==> src/rtl/crash_course_cpu_run_control_pkg.sv <==
// Shared types for the CPU run controller: run state, halt cause and the
// breakpoint index width helper.
package crash_course_cpu_run_control_pkg;

    typedef enum logic [1:0] {
        ST_IDLE   = 2'd0,
        ST_RUN    = 2'd1,
        ST_STEP   = 2'd2,
        ST_HALTED = 2'd3
    } run_state_t;

    typedef enum logic [2:0] {
        CAUSE_NONE       = 3'd0,
        CAUSE_HALT_INSTR = 3'd1,
        CAUSE_BREAKPOINT = 3'd2,
        CAUSE_EXTERNAL   = 3'd3,
        CAUSE_WATCHDOG   = 3'd4,
        CAUSE_STEP_DONE  = 3'd5
    } halt_cause_t;

    // A single comparator still needs a one-bit index port.
    function automatic int idx_width(input int n);
        return (n > 1) ? $clog2(n) : 1;
    endfunction

endpackage

==> src/rtl/crash_course_cpu_breakpoint_match.sv <==
// Breakpoint comparator array: any-hit flag plus lowest matching index.
module crash_course_cpu_breakpoint_match
    import crash_course_cpu_run_control_pkg::*;
#(
    parameter int PC_WIDTH = 8,
    parameter int BP_COUNT = 4,
    localparam int IDX_W   = idx_width(BP_COUNT)
) (
    input  logic [PC_WIDTH-1:0]                program_counter,
    input  logic [BP_COUNT-1:0]                bp_enable,
    input  logic [BP_COUNT-1:0][PC_WIDTH-1:0]  bp_address,
    output logic                               hit,
    output logic [IDX_W-1:0]                   hit_index
);

    logic [BP_COUNT-1:0] match;

    for (genvar i = 0; i < BP_COUNT; i++) begin : g_cmp
        assign match[i] = bp_enable[i] && (bp_address[i] == program_counter);
    end

    assign hit = |match;

    // Scan downward so the lowest matching index wins.
    always_comb begin
        hit_index = '0;
        for (int i = BP_COUNT - 1; i >= 0; i--) begin
            if (match[i]) hit_index = IDX_W'(i);
        end
    end

endmodule

==> src/rtl/crash_course_cpu_run_controller.sv <==
// CPU run controller: run/step/halt sequencing with breakpoints, debugger
// halt, watchdog and cycle/halt-cause reporting.
module crash_course_cpu_run_controller
    import crash_course_cpu_run_control_pkg::*;
#(
    parameter int PC_WIDTH    = 8,
    parameter int BP_COUNT    = 4,
    parameter int CYCLE_WIDTH = 16,
    localparam int IDX_W      = idx_width(BP_COUNT)
) (
    input  logic                               clk,
    input  logic                               clk_en,
    input  logic                               sync_rst,
    input  logic                               system_start,
    input  logic                               step_request,
    input  logic                               halt_request,
    input  logic                               abort_request,
    input  logic                               halt_enable,
    input  logic [PC_WIDTH-1:0]                program_counter,
    input  logic [BP_COUNT-1:0]                bp_enable,
    input  logic [BP_COUNT-1:0][PC_WIDTH-1:0]  bp_address,
    input  logic [CYCLE_WIDTH-1:0]             watchdog_limit,
    output logic                               system_enabled,
    output logic                               system_idle,
    output logic                               halted,
    output logic [2:0]                         halt_cause,
    output logic [IDX_W-1:0]                   bp_hit_index,
    output logic [CYCLE_WIDTH-1:0]             cycle_count
);

    localparam logic [CYCLE_WIDTH:0] WD_ONE = 1;

    run_state_t              state, next_state;
    halt_cause_t             cause, next_cause;
    logic                    skip_bp, raw_hit, bp_hit, wd_expire;
    logic                    enter_exec, clear_cycles, latch_bp;
    logic [IDX_W-1:0]        raw_idx;
    logic [CYCLE_WIDTH-1:0]  wd_count;

    crash_course_cpu_breakpoint_match #(
        .PC_WIDTH (PC_WIDTH),
        .BP_COUNT (BP_COUNT)
    ) u_bp_match (
        .program_counter (program_counter),
        .bp_enable       (bp_enable),
        .bp_address      (bp_address),
        .hit             (raw_hit),
        .hit_index       (raw_idx)
    );

    // skip_bp lets a resume execute the instruction that tripped the breakpoint.
    assign bp_hit    = raw_hit && !skip_bp;
    assign wd_expire = (watchdog_limit != '0) &&
                       (({1'b0, wd_count} + WD_ONE) == {1'b0, watchdog_limit});

    always_ff @(posedge clk) begin
        if (sync_rst)    state <= ST_IDLE;
        else if (clk_en) state <= next_state;
    end

    always_comb begin
        next_state   = state;
        next_cause   = cause;
        enter_exec   = 1'b0;
        clear_cycles = 1'b0;
        latch_bp     = 1'b0;
        unique case (state)
            ST_IDLE: begin
                if (!halt_request && system_start) begin
                    next_state   = ST_RUN;
                    enter_exec   = 1'b1;
                    clear_cycles = 1'b1;
                end else if (!halt_request && step_request) begin
                    next_state   = ST_STEP;
                    enter_exec   = 1'b1;
                    clear_cycles = 1'b1;
                end
            end
            ST_RUN: begin
                if (bp_hit) begin
                    next_state = ST_HALTED;
                    next_cause = CAUSE_BREAKPOINT;
                    latch_bp   = 1'b1;
                end else if (halt_enable) begin
                    next_state = ST_HALTED;
                    next_cause = CAUSE_HALT_INSTR;
                end else if (halt_request) begin
                    next_state = ST_HALTED;
                    next_cause = CAUSE_EXTERNAL;
                end else if (wd_expire) begin
                    next_state = ST_HALTED;
                    next_cause = CAUSE_WATCHDOG;
                end
            end
            ST_STEP: begin
                next_state = ST_HALTED;
                next_cause = halt_enable ? CAUSE_HALT_INSTR : CAUSE_STEP_DONE;
            end
            ST_HALTED: begin
                if (abort_request) begin
                    next_state = ST_IDLE;
                    next_cause = CAUSE_NONE;
                end else if (cause != CAUSE_HALT_INSTR) begin
                    if (system_start) begin
                        next_state = ST_RUN;
                        enter_exec = 1'b1;
                    end else if (step_request) begin
                        next_state = ST_STEP;
                        enter_exec = 1'b1;
                    end
                end
            end
            default: next_state = ST_IDLE;
        endcase
        if (enter_exec) next_cause = CAUSE_NONE;
    end

    always_comb begin
        system_enabled = ((state == ST_RUN) || (state == ST_STEP)) && !bp_hit;
        system_idle    = (state == ST_IDLE);
        halted         = (state == ST_HALTED);
    end

    always_ff @(posedge clk) begin
        if (sync_rst) begin
            cause        <= CAUSE_NONE;
            bp_hit_index <= '0;
            cycle_count  <= '0;
            wd_count     <= '0;
            skip_bp      <= 1'b0;
        end else if (clk_en) begin
            cause <= next_cause;
            if (latch_bp) bp_hit_index <= raw_idx;
            if (clear_cycles)
                cycle_count <= '0;
            else if (system_enabled && cycle_count != '1)
                cycle_count <= cycle_count + CYCLE_WIDTH'(1);
            // Entry only happens from IDLE/HALTED, where nothing executes.
            if (enter_exec) begin
                wd_count <= '0;
                skip_bp  <= 1'b1;
            end else if (system_enabled) begin
                skip_bp <= 1'b0;
                if (wd_count != '1) wd_count <= wd_count + CYCLE_WIDTH'(1);
            end
        end
    end

    assign halt_cause = cause;

endmodule
==> config.mk <==
export PLATFORM = ihp-sg13g2
export DESIGN_NAME = crash_course_cpu_run_controller
export DESIGN_NICKNAME = d
export VERILOG_FILES = /design/src/rtl/crash_course_cpu_run_control_pkg.sv /design/src/rtl/crash_course_cpu_breakpoint_match.sv /design/src/rtl/crash_course_cpu_run_controller.sv
export SDC_FILE = /design/constraint.sdc
export NUM_CORES = 1
export LEC_CHECK = 0
export ABC_AREA = 1
export BUFFER_PORTS_ARGS = -buffer_cell sg13g2_buf_2
export CORE_MARGIN = 17
export CORE_UTILIZATION = 25
export DETAILED_ROUTE_END_ITERATION = 8
export PLACE_DENSITY = 0.55
export SYNTH_ARGS = -nofsm -noshare
export SYNTH_HDL_FRONTEND = slang
export SYNTH_SLANG_ARGS = --single-unit
==> constraint.sdc <==
create_clock -name clk -period 1.95 [get_ports clk]
set_input_delay 0.39 -clock clk [delete_from_list [all_inputs] [get_ports clk]]
set_output_delay 0.39 -clock clk [all_outputs]
set_load 0.005 [all_outputs]
==> ihp-sg13g2_excerpts/config.mk <==
# From ihp-sg13g2/config.mk (excerpt)
# The design's config.mk overrides what is set with ?=.
export DONT_USE_CELLS += \
sg13g2_lgcp_1 \
sg13g2_sighold \
sg13g2_slgcp_1 \
sg13g2_dfrbp_2
export MIN_ROUTING_LAYER    ?= Metal2
export MAX_ROUTING_LAYER    ?= Metal5
==> ihp-sg13g2_excerpts/tech.lef <==
# From ihp-sg13g2/lef/sg13g2_tech.lef (excerpt)
LAYER Metal1
  TYPE ROUTING ;
  DIRECTION HORIZONTAL ;
  PITCH 0.42 ;
  WIDTH 0.16 ;
END Metal1
LAYER Metal2
  TYPE ROUTING ;
  DIRECTION VERTICAL ;
  PITCH 0.48 ;
  WIDTH 0.20 ;
END Metal2
LAYER Metal3
  TYPE ROUTING ;
  DIRECTION HORIZONTAL ;
  PITCH 0.42 ;
  WIDTH 0.20 ;
END Metal3
LAYER Metal4
  TYPE ROUTING ;
  DIRECTION VERTICAL ;
  PITCH 0.48 ;
  WIDTH 0.20 ;
END Metal4
LAYER Metal5
  TYPE ROUTING ;
  DIRECTION HORIZONTAL ;
  PITCH 0.42 ;
  WIDTH 0.20 ;
END Metal5
# From ihp-sg13g2/lef/sg13g2_stdcell.lef (excerpt)
SITE CoreSite
  CLASS CORE ;
  SIZE 0.48 BY 3.78 ;
END CoreSite
==> ihp-sg13g2_excerpts/setRC.tcl <==
# From ihp-sg13g2/setRC.tcl (excerpt)
# Resistance in kohm and capacitance in pF, per um of wire. Final timing uses extracted values instead.
set_layer_rc -layer Metal2 -resistance 2.53519E-03 -capacitance 1.69121E-04
set_layer_rc -layer Metal3 -resistance 1.54329E-03 -capacitance 1.82832E-04
set_layer_rc -layer Metal4 -resistance 6.31424E-04 -capacitance 1.66454E-04
set_layer_rc -layer Metal5 -resistance 6.84051E-04 -capacitance 8.57431E-05
set_wire_rc -signal -resistance 2.07259E-03 -capacitance 1.73072E-04
set_wire_rc -clock -resistance 2.48603E-03 -capacitance 1.44812E-04
==> ihp-sg13g2_excerpts/cells.lib <==
/* An excerpt, not the whole library; the values are those that the flow read. Cells: for some kinds
   of gate, the type with the most instances after synthesis (run 1). Some cells of the worst setup
   path after synthesis (run 1) are included. Delay tables are given for some arcs of that path, cut
   to the rows and columns near its slews and loads. Other cells, attributes and tables are omitted.
   */
/* ihp-sg13g2/lib/sg13g2_stdcell_typ_1p20V_25C.lib */
library (sg13g2_stdcell_typ_1p20V_25C) {
  delay_model : table_lookup;
  capacitive_load_unit (1,pf);
  leakage_power_unit : "1pW";
  time_unit : "1ns";
  voltage_unit : "1V";
  nom_temperature : 25;
  nom_voltage : 1.2;
  operating_conditions (sg13g2_stdcell_typ_1p20V_25C) {
    process : 1;
    temperature : 25;
    voltage : 1.2;
  }
  lu_table_template (TIMING_DELAY_7x7ds1) {
    variable_1 : input_net_transition;
    variable_2 : total_output_net_capacitance;
  }
  cell (sg13g2_a21oi_1) {
    area : 9.072;
    cell_leakage_power : 114.477;
    pin (Y) {
      direction : "output";
      function : "!((A1*A2)+B1)";
    }
    pin (A1) {
      direction : "input";
      capacitance : 0.00301392;
    }
    pin (A2) {
      direction : "input";
      capacitance : 0.00304949;
    }
    pin (B1) {
      direction : "input";
      capacitance : 0.00287829;
    }
  }
  cell (sg13g2_buf_8) {
    area : 23.5872;
    pin (X) {
      direction : "output";
      function : "A";
      timing () {
        related_pin : "A";
        timing_sense : positive_unate;
        timing_type : combinational;
        cell_fall (TIMING_DELAY_7x7ds1) {
          index_1 ("0.0966, 0.174");
          index_2 ("0.001, 0.1872");
          values ( \
            "0.100198, 0.166951", \
            "0.124937, 0.193854" \
          );
        }
      }
    }
    pin (A) {
      direction : "input";
      capacitance : 0.00856578;
    }
  }
  cell (sg13g2_dfrbpq_1) {
    area : 48.9888;
    pin (Q) {
      direction : "output";
      function : "IQ";
      timing () {
        related_pin : "CLK";
        timing_sense : non_unate;
        timing_type : rising_edge;
        cell_rise (TIMING_DELAY_7x7ds1) {
          index_1 ("0.0186, 0.0966");
          index_2 ("0.001, 0.0234, 0.039");
          values ( \
            "0.156312, 0.221556, 0.264872", \
            "0.193883, 0.259702, 0.303134" \
          );
        }
      }
    }
    pin (CLK) {
      direction : "input";
      capacitance : 0.00276968;
    }
    pin (D) {
      direction : "input";
      capacitance : 0.00141962;
    }
    pin (RESET_B) {
      direction : "input";
      capacitance : 0.00508666;
    }
    ff (IQ,IQN) {
      clear : "RESET_B'";
      clocked_on : "CLK";
      next_state : "D";
    }
  }
  cell (sg13g2_inv_1) {
    area : 5.4432;
    cell_leakage_power : 63.0032;
    pin (Y) {
      direction : "output";
      function : "!(A)";
    }
    pin (A) {
      direction : "input";
      capacitance : 0.00286745;
    }
  }
  cell (sg13g2_nand2_1) {
    area : 7.2576;
    cell_leakage_power : 81.2456;
    pin (Y) {
      direction : "output";
      function : "!(A*B)";
    }
    pin (A) {
      direction : "input";
      capacitance : 0.00288593;
    }
    pin (B) {
      direction : "input";
      capacitance : 0.00297812;
    }
  }
  cell (sg13g2_nand2_2) {
    area : 10.8864;
    pin (Y) {
      direction : "output";
      function : "!(A*B)";
      timing () {
        related_pin : "A";
        timing_sense : negative_unate;
        timing_type : combinational;
        cell_fall (TIMING_DELAY_7x7ds1) {
          index_1 ("0.0186, 0.0966, 0.174");
          index_2 ("0.001, 0.0468");
          values ( \
            "0.027759, 0.128487", \
            "0.0486642, 0.169885", \
            "0.0604594, 0.205843" \
          );
        }
      }
    }
    pin (A) {
      direction : "input";
      capacitance : 0.00559162;
    }
    pin (B) {
      direction : "input";
      capacitance : 0.00571313;
    }
  }
  cell (sg13g2_nor3_2) {
    area : 16.3296;
    pin (Y) {
      direction : "output";
      function : "!(A+B+C)";
      timing () {
        related_pin : "B";
        timing_sense : negative_unate;
        timing_type : combinational;
        cell_fall (TIMING_DELAY_7x7ds1) {
          index_1 ("0.0186, 0.0966, 0.174");
          index_2 ("0.001, 0.0468");
          values ( \
            "0.0259962, 0.0790378", \
            "0.0530125, 0.125909", \
            "0.0680966, 0.161696" \
          );
        }
      }
    }
    pin (A) {
      direction : "input";
      capacitance : 0.00575969;
    }
    pin (B) {
      direction : "input";
      capacitance : 0.0057518;
    }
    pin (C) {
      direction : "input";
      capacitance : 0.00557185;
    }
  }
}
==> Use of the excerpt's cells after synthesis (run 1) <==
{ "synth_cell_usage": {"columns": ["lib_cell", "n", "total_area_um2"], "rows": [
  ["inv_1", 61, 332.0],
  ["nand2_1", 59, 428.2],
  ["a21oi_1", 45, 408.2],
  ["dfrbpq_1", 40, 1959.6],
  ["nand2_2", 11, 119.8],
  ["nor3_2", 10, 163.3],
  ["buf_8", 3, 70.8],
  ["other types (22)", 214, 2122.6],
  ["all cells", 443, 5604.5]
]} }

==> Slew, load and delay along the worst setup path after synthesis (run 1) <==
Ideal clock, no wire load.
{ "synth_path_start": {"path_kind": "flip-flop to flip-flop", "launch_clk_at_ns": 0.0000} }
{ "synth_path_arcs": {"columns": ["lib_cell", "pins", "edges", "in_slew_ns", "fanout", "output_load_pF", "cell_delay_ns"], "rows": [
  ["dfrbpq_1", "CLK to Q", "rise to rise", 0.0000, 5, 0.0206, 0.2044],
  ["nand2_2", "A to Y", "rise to fall", 0.0925, 2, 0.0083, 0.0666],
  ["nor2_2", "B to Y", "fall to rise", 0.0498, 2, 0.0088, 0.0647],
  ["inv_2", "A to Y", "rise to fall", 0.0589, 2, 0.0083, 0.0371],
  ["nor2_2", "B to Y", "fall to rise", 0.0258, 2, 0.0089, 0.0574],
  ["inv_2", "A to Y", "rise to fall", 0.0564, 3, 0.0112, 0.0406],
  ["nor2_2", "B to Y", "fall to rise", 0.0295, 2, 0.0086, 0.0577],
  ["nand2_2", "A to Y", "rise to fall", 0.0550, 3, 0.0112, 0.0621],
  ["nor2_2", "B to Y", "fall to rise", 0.0512, 3, 0.0123, 0.0769],
  ["nand2_2", "A to Y", "rise to fall", 0.0729, 3, 0.0115, 0.0687],
  ["nor2_2", "B to Y", "fall to rise", 0.0550, 2, 0.0086, 0.0659],
  ["nand2_2", "A to Y", "rise to fall", 0.0592, 3, 0.0114, 0.0640],
  ["nor2_2", "B to Y", "fall to rise", 0.0525, 3, 0.0117, 0.0754],
  ["nand2_2", "A to Y", "rise to fall", 0.0708, 3, 0.0113, 0.0676],
  ["nor2b_2", "A to Y", "fall to rise", 0.0542, 3, 0.0117, 0.0735],
  ["nand2_2", "A to Y", "rise to fall", 0.0713, 3, 0.0113, 0.0678],
  ["nor2b_2", "A to Y", "fall to rise", 0.0543, 3, 0.0123, 0.0754],
  ["nand2_2", "A to Y", "rise to fall", 0.0737, 1, 0.0055, 0.0538],
  ["nand2_2", "B to Y", "fall to rise", 0.0390, 1, 0.0057, 0.0382],
  ["nand2_2", "A to Y", "rise to fall", 0.0288, 7, 0.0459, 0.1319],
  ["buf_8", "A to X", "fall to fall", 0.1450, 10, 0.0306, 0.1265],
  ["a21oi_1", "A1 to Y", "fall to rise", 0.0317, 1, 0.0058, 0.0794],
  ["nor3_2", "B to Y", "rise to fall", 0.0788, 1, 0.0014, 0.0475]
]} }
{ "synth_path_end": {"t_arrival_ns": 1.7030, "required_ns": 1.8234, "setup_slack_ns": 0.1204} }

==> metrics.csv, run 1 <==
stage,metric,value,unit
run_status,status,"complete, no violations",
global_routing,grt_pass1_vias,3247,
detailed_routing,first_pass_iters,4,
floorplan,pin_count,92,
synthesis,syn-mean-instance-area,12.7,um2
floorplan,rows,39,
sta,fin_setup_tns,0,ns
finish,antenna_cells,0,
finish,final_cell_mix,"buf_2 (89), buf_1 (56), nand2_1 (55), inv_1 (55)",
sta,setup_viol,0,
sta,drv_fanout,0,
sta,rsz0062_at_grt,true,
worst_setup_path,cp.arrival,1.95,ns
synthesis,synth.distinct_cells,29,
sta,final_hold_viol_count,0,
detailed_routing,via_per_inst,5.26,
clock_tree,cts.clk_slew.worst_paths,0.03,ns
clock_tree,htree_levels,3,
synthesis,synth_ff_type,dfrbpq_1,
floorplan,die-width,184,um
power,p_leak,928,nW
floorplan,fp.coreArea,22000,um2
detailed_routing,num_vias,3346,
detailed_routing,wl,13500,um
sta,max_clock_freq,527,MHz
placement,gp_congestion,0.496,
detailed_routing,drt_drc_violations_left,0,
clock_tree,cts_buffers,9,
floorplan,taps,0,
detailed_routing,wl_per_cell,21.2,um
floorplan,fp.dieH,184,um
worst_setup_path,cp_max_fo,5,
global_routing,grtUsageTotal,5.27,%
hold_path,hp-class,flip-flop to flip-flop,
sta,finalCritPeriodShare,97.3,%
detailed_routing,drt_iter0_markers,157,
placement,dp_slack,-0.0327,ns
finish,fin_nets,706,
job,maxCapViolCount,0,
synthesis,synth-seq-cells,40,
sta,holdWs,0.289,ns
clock_tree,cts.sinks,40,
synthesis,ys_warn_count,1,
clock_tree,cts_tree,built,
worst_setup_path,end_kind,flip-flop,
clock_tree,cts_buffer_depth,2,
hold_path,min_path_cells,2,
power,p_total,2.25,mW
clock_tree,cts-root-buf,buf_8,
sta,finalMaxSlewViolations,0,
global_routing,grt_antenna_before_repair,0,
sta,fin_crit,1.90,ns
synthesis,ys_seq_area_share,35.0,%
power,p_per_area,294,nW/um2
global_routing,overflow,0,
placement,io_buffers,91,
synthesis,syn_inst,443,
worst_setup_path,crit_type,flip-flop to flip-flop,
clock_tree,hold_buffers,0,
global_routing,grt_max_degree,9,
worst_setup_path,rrSetupSlack,0.05,ns
placement,dpl.hpwl,10900,um
floorplan,start_util,25.5,%
sta,relSlewSlack,90.3,%
finish,drive_gt1_share,27.4,%
finish,area_growth,36.1,%
clock_tree,clk_latency,0.17,ns
power,ir_drop,0.00539,V
floorplan,die_area,33800,um2
synthesis,synth_area,5600,um2
sta,layout_setup_ws,0.0517,ns
global_routing,grt_pass1_wl,20600,um
worst_setup_path,critical_path_required,2.00,ns
worst_setup_path,start_kind,flip-flop,
sta,worstMarginPinSlew,0.243,ns
worst_setup_path,reg2regPathDepth,15,
sta,finalClockSkew,0.00220,ns
detailed_routing,ant_nets,0,
finish,fillers,1494,
finish,layout_commonest_cell,buf_2,
## worst max-delay path, stage by stage (launching register included)
cell	delay [ns]
dfrbpq_2	0.20
nand2_2	0.06
nor3_2	0.09
nand3_1	0.13
nor3_2	0.14
nand4_1	0.21
buf_1	0.12
xnor2_1	0.10
xnor2_1	0.11
nand3_1	0.15
nor2_2	0.09
nand2_2	0.06
nand2_2	0.06
nand2_2	0.08
nand2b_1	0.06
nor2b_2	0.10
## final timing paths
kind | start | end
worst max register to register | wd_count[1] | halt_cause[2]
worst min-delay path | bp_hit_index[0] | bp_hit_index[0]
worst max-delay path | wd_count[1] | halt_cause[2]
worst min register to register | bp_hit_index[0] | bp_hit_index[0]
## synthesized netlist by cell type, drive strengths merged (4+ instances only)
| cell type | number | area (um2) |
|---|---|---|
| inv | 65 | 372 |
| nand2 | 70 | 548 |
| nor2 | 42 | 327 |
| o21ai | 23 | 209 |
| buf | 13 | 152 |
| xor2 | 14 | 203 |
| nor3 | 23 | 281 |
| nand4 | 8 | 87.1 |
| a22oi | 6 | 65.1 |
| nand3 | 38 | 345 |
| nand2b | 15 | 136 |
| nor2b | 10 | 98.0 |
| dfrbpq | 40 | 1960 |
| nor4 | 4 | 43.5 |
| xnor2 | 20 | 290 |
| a21oi | 45 | 408 |
## stage by stage
stage	utilization, %	cells	instance area [um2]
after floorplan	-	482	5890
after global placement	31.8	608	6990
after detailed placement	31.8	608	6990
after CTS	32.9	620	7240
after global routing	34.7	636	7630
final	34.7	636	7630
## power by group
group / switching [mW] / internal [mW] / total (mW)
Clock: 0.221 / 0.339 / 0.561
Sequential: 0.0223 / 1.17 / 1.20
Combinational: 0.248 / 0.241 / 0.489
Total: 0.491 / 1.75 / 2.25
## sequential cells by signal, summed over array words and instances (netlist names)
name,count
cycle_count,16
skip_bp,1
bp_hit_index,2
state,2
wd_count,16
halt_cause,3
## cell type report
type	instances	area, um2	share of cell area [%]
clock buffer	9	212	2.78
inverter	65	394	5.16
multi-input combinational	324	3210	42.1
sequential	40	1970	25.8
tie	40	290	3.81
timing repair buffer	158	1550	20.3
## per-layer routing
layer / wire, um / global-route usage [%] / share of wire (%)
Metal3: 5450 / 7.99 / 40
Metal2: 7730 / 13.6 / 57
Metal5: 0 / 0 / 0
Metal4: 317 / 0.106 / 2.3
## logic make-up (layout without fill, tap and decap cells)
kind of cell	Yosys count	after routing	share of synthesized area (%)
AO/OA/AOI/OAI	76	76	12.7
XOR/XNOR	34	34	8.81
buffers and inverters	78	232	9.36
flip-flops	40	40	35.0
other	1	40	0.129
AND/OR/NAND/NOR	214	214	34.1
## what timing repair did
item                       CTS  global route
setup endpoints to repair    2            37
gates resized for setup      4            40
pin swaps                    2            15
hold endpoints to repair     0             0
setup buffers                3            16
(Power assumes the default switching activity.)
==> run 2, diff against run 1 <==
- BUFFER_PORTS_ARGS: -buffer_cell sg13g2_buf_2 -> -buffer_cell sg13g2_buf_4
- CTS_CLUSTER_SIZE: default -> 4
==> metrics.csv, run 2 (synthesized netlist as in run 1, its figures left out) <==
stage,metric,value,unit,change
sta,fin_crit,1.95,ns,+0.0513 ns
power,ir_drop,0.00787,V,+46%
clock_tree,cts-root-buf,buf_8,,
clock_tree,cts_tree,built,,
floorplan,start_util,25.5,%,unchanged
worst_setup_path,timing.rr.start,wd_count[0],,
power,p_per_area,277,nW/um2,-6.1%
power,combPwrFrac,23.6,%,+1.8 points
run_status,status,"complete, no violations",,
hold_path,hp-class,flip-flop to flip-flop,,
detailed_routing,drt_drc_violations_left,0,,unchanged
power,switchingPower,512,uW,+4.1%
worst_setup_path,cp.arrival,2.00,ns,+0.05 ns
worst_setup_path,cp_slowest_cell,dfrbpq_2,,
worst_setup_path,critPathTopFamily,simple AND/OR/NAND/NOR gates,,
floorplan,taps,0,,unchanged
sta,setup_viol,0,,unchanged
finish,antenna_cells,0,,unchanged
sta,drv_fanout,0,,unchanged
power,p_total,2.32,mW,+3.2%
finish,multi_input_area,3270,um2,+1.9%
global_routing,grt_pass1_wl,22000,um,+6.8%
finish,area_growth,49.5,%,
worst_setup_path,cp_slowest_stage_delay,0.20,ns,about the same
clock_tree,cts_buffers,9,,unchanged
sta,final_hold_viol_count,0,,unchanged
detailed_routing,first_pass_iters,6,,+2
detailed_routing,via_per_inst,5.14,,-2.3%
power,p_int,1.80,mW,+2.9%
worst_setup_path,reg2regPathDepth,19,,+4
sta,worstMarginPinSlew,0.253,ns,+0.00982 ns
finish,layout_commonest_cell,buf_4,,
worst_setup_path,crit_chain,nand2_2 > nor3_2 > nand3_1 > nor3_2 > nand4_1 > nor3_2 > nand3_1 > buf_2 > buf_1 > nor2_2 > nor2_1 > nand2_1 > nor2_2 > nand2_2 > nand2_2 > buf_1 > nand3_1 > nand2_1 > nor2b_1,,
finish,drive_gt1_share,28.9,%,+1.6 points
placement,dp.cells,604,,-0.66%
placement,io_buffers,91,,unchanged
finish,seq_area,1970,um2,about the same
sta,holdWs,0.288,ns,-0.00101 ns
hold_path,hold_path_end,bp_hit_index[1],,
placement,gp_congestion,0.496,,+0.10%
power,p_leak,894,nW,-3.6%
power,sw_frac_of_total,22.1,%,+0.19 points
hold_path,min_path_cells,2,,unchanged
detailed_routing,num_vias,3414,,+2.0%
worst_setup_path,cp_max_fo,6,,+1
worst_setup_path,end_kind,flip-flop,,
detailed_routing,drt_iter0_markers,121,,-23%
finish,fin_nets,734,,+4.0%
detailed_routing,wl_per_cell,21.7,um,+2.1%
job,maxCapViolCount,0,,unchanged
sta,relSlewSlack,89.9,%,-0.39 points
sta,finalCritPeriodShare,100,%,+2.6 points
sta,max_clock_freq,513,MHz,-2.6%
global_routing,overflow,0,,unchanged
hold_path,worstHoldStart,bp_hit_index[1],,
clock_tree,hold_buffers,0,,unchanged
floorplan,pin_count,92,,unchanged
finish,fillers,1461,,-2.2%
global_routing,grt_pass1_vias,3495,,+7.6%
clock_tree,htree_levels,3,,unchanged
worst_setup_path,r2r_end,state[1],,
global_routing,grt_max_degree,9,,unchanged
placement,dpl.hpwl,11200,um,+2.9%
floorplan,fp.dieH,184,um,unchanged
global_routing,grtUsageTotal,5.69,%,+0.42 points
power,p_seq_share,51.6,%,-1.6 points
floorplan,die_area,33800,um2,unchanged
floorplan,die-width,184,um,unchanged
worst_setup_path,rrSetupSlack,0.0004,ns,-0.05 ns
worst_setup_path,cp.depth,19,,+4
sta,rsz0062_at_grt,true,,
global_routing,grt_antenna_before_repair,0,,unchanged
sta,finalClockSkew,0.00566,ns,+0.00346 ns
clock_tree,cts_buffer_depth,2,,unchanged
worst_setup_path,crit_type,flip-flop to flip-flop,,
sta,fin_setup_tns,0,ns,unchanged
floorplan,rows,39,,unchanged
clock_tree,clk_latency,0.18,ns,about the same
clock_tree,cts.sinks,40,,unchanged
finish,final_cell_mix,"buf_4 (90), buf_1 (79), inv_1 (53)",,
clock_tree,cts.clk_slew.worst_paths,0.03,ns,about the same
worst_setup_path,cp.buffers_inverters,3,,+2
power,p_clk_share,24.8,%,-0.2 points
finish,final_cells,664,,+4.4%
detailed_routing,ant_nets,0,,unchanged
sta,finalMaxSlewViolations,0,,unchanged
worst_setup_path,critical_path_required,2.00,ns,about the same
worst_setup_path,start_kind,flip-flop,,
detailed_routing,wl,14400,um,+6.6%
floorplan,fp.coreArea,22000,um2,unchanged
## run 2: cell count changes in the layout (fill, tap and decap cells not counted), sizes merged
cell / change
buf: +28
## run 2: metal layers
| metal | GRT usage, % | wire length [um] | vias to the layer above |
|---|---|---|---|
| Metal5 | 0 | 0 | - |
| Metal4 | 0 | 458 | 0 |
| Metal3 | 8.51 | 5650 | 65 |
| Metal2 | 15.0 | 8290 | 1474 |
| Metal1 | - | - | 1875 |
## run 2: worst max path at each step
stage | from | end
3_5_place_dp | program_counter[1] | cycle_count[14]
5_1_grt | wd_count[1] | state[1]
6_report | wd_count[0] | state[1]
2_1_floorplan | cycle_count[0] | cycle_count[11]
3_3_place_gp | program_counter[1] | system_enabled
4_1_cts | cycle_count[2] | cycle_count[14]
## run 2: worst register-to-register path: stages, from the launching register on
cell and delay, ns:
dfrbpq_2 0.20, nand2_2 0.07, nor3_2 0.12, nand3_1 0.13
nor3_2 0.15, nand4_1 0.18, nor3_2 0.14, nand3_1 0.11
buf_2 0.11, buf_1 0.07, nor2_2 0.06, nor2_1 0.04
nand2_1 0.04, nor2_2 0.04, nand2_2 0.04, nand2_2 0.09
buf_1 0.09, nand3_1 0.03, nand2_1 0.05, nor2b_1 0.06
## run 2: metrics by stage
| step | instance area (um2) | utilization [%] | worst slack [ns] |
|---|---|---|---|
| floorplan | 5890 | - | 0.120 |
| global placement | 7470 | 33.9 | -0.0210 |
| detailed placement | 7470 | 33.9 | -0.0439 |
| CTS | 7890 | 35.8 | 0.00199 |
| global route | 8380 | 38.1 | -0.213 |
| finish | 8380 | 38.1 | 0.000384 |
## run 2: layout make-up
class,instances,share of cell area [%]
Clock buffer,9,2.53
Inverter,65,4.74
Multi-Input combinational cell,324,39.1
Sequential cell,40,23.5
Tie cell,40,3.46
Timing Repair Buffer,186,26.7
## run 2: what timing repair did
item	in CTS	in global routing
endpoints found under the setup margin	13	38
setup buffers	20	37
pin swaps	8	34
resized for setup	12	48
## run 2: power by group through the flow
| stage | clock, mW | combinational, mW | sequential, mW |
|---|---|---|---|
| after floorplan | 0 | 0.241 | 1.20 |
| after global placement | 0 | 0.463 | 1.20 |
| after detailed placement | 0 | 0.472 | 1.20 |
| after CTS | 0.597 | 0.485 | 1.19 |
| after global routing | 0.634 | 0.599 | 1.20 |
| final | 0.575 | 0.546 | 1.20 |
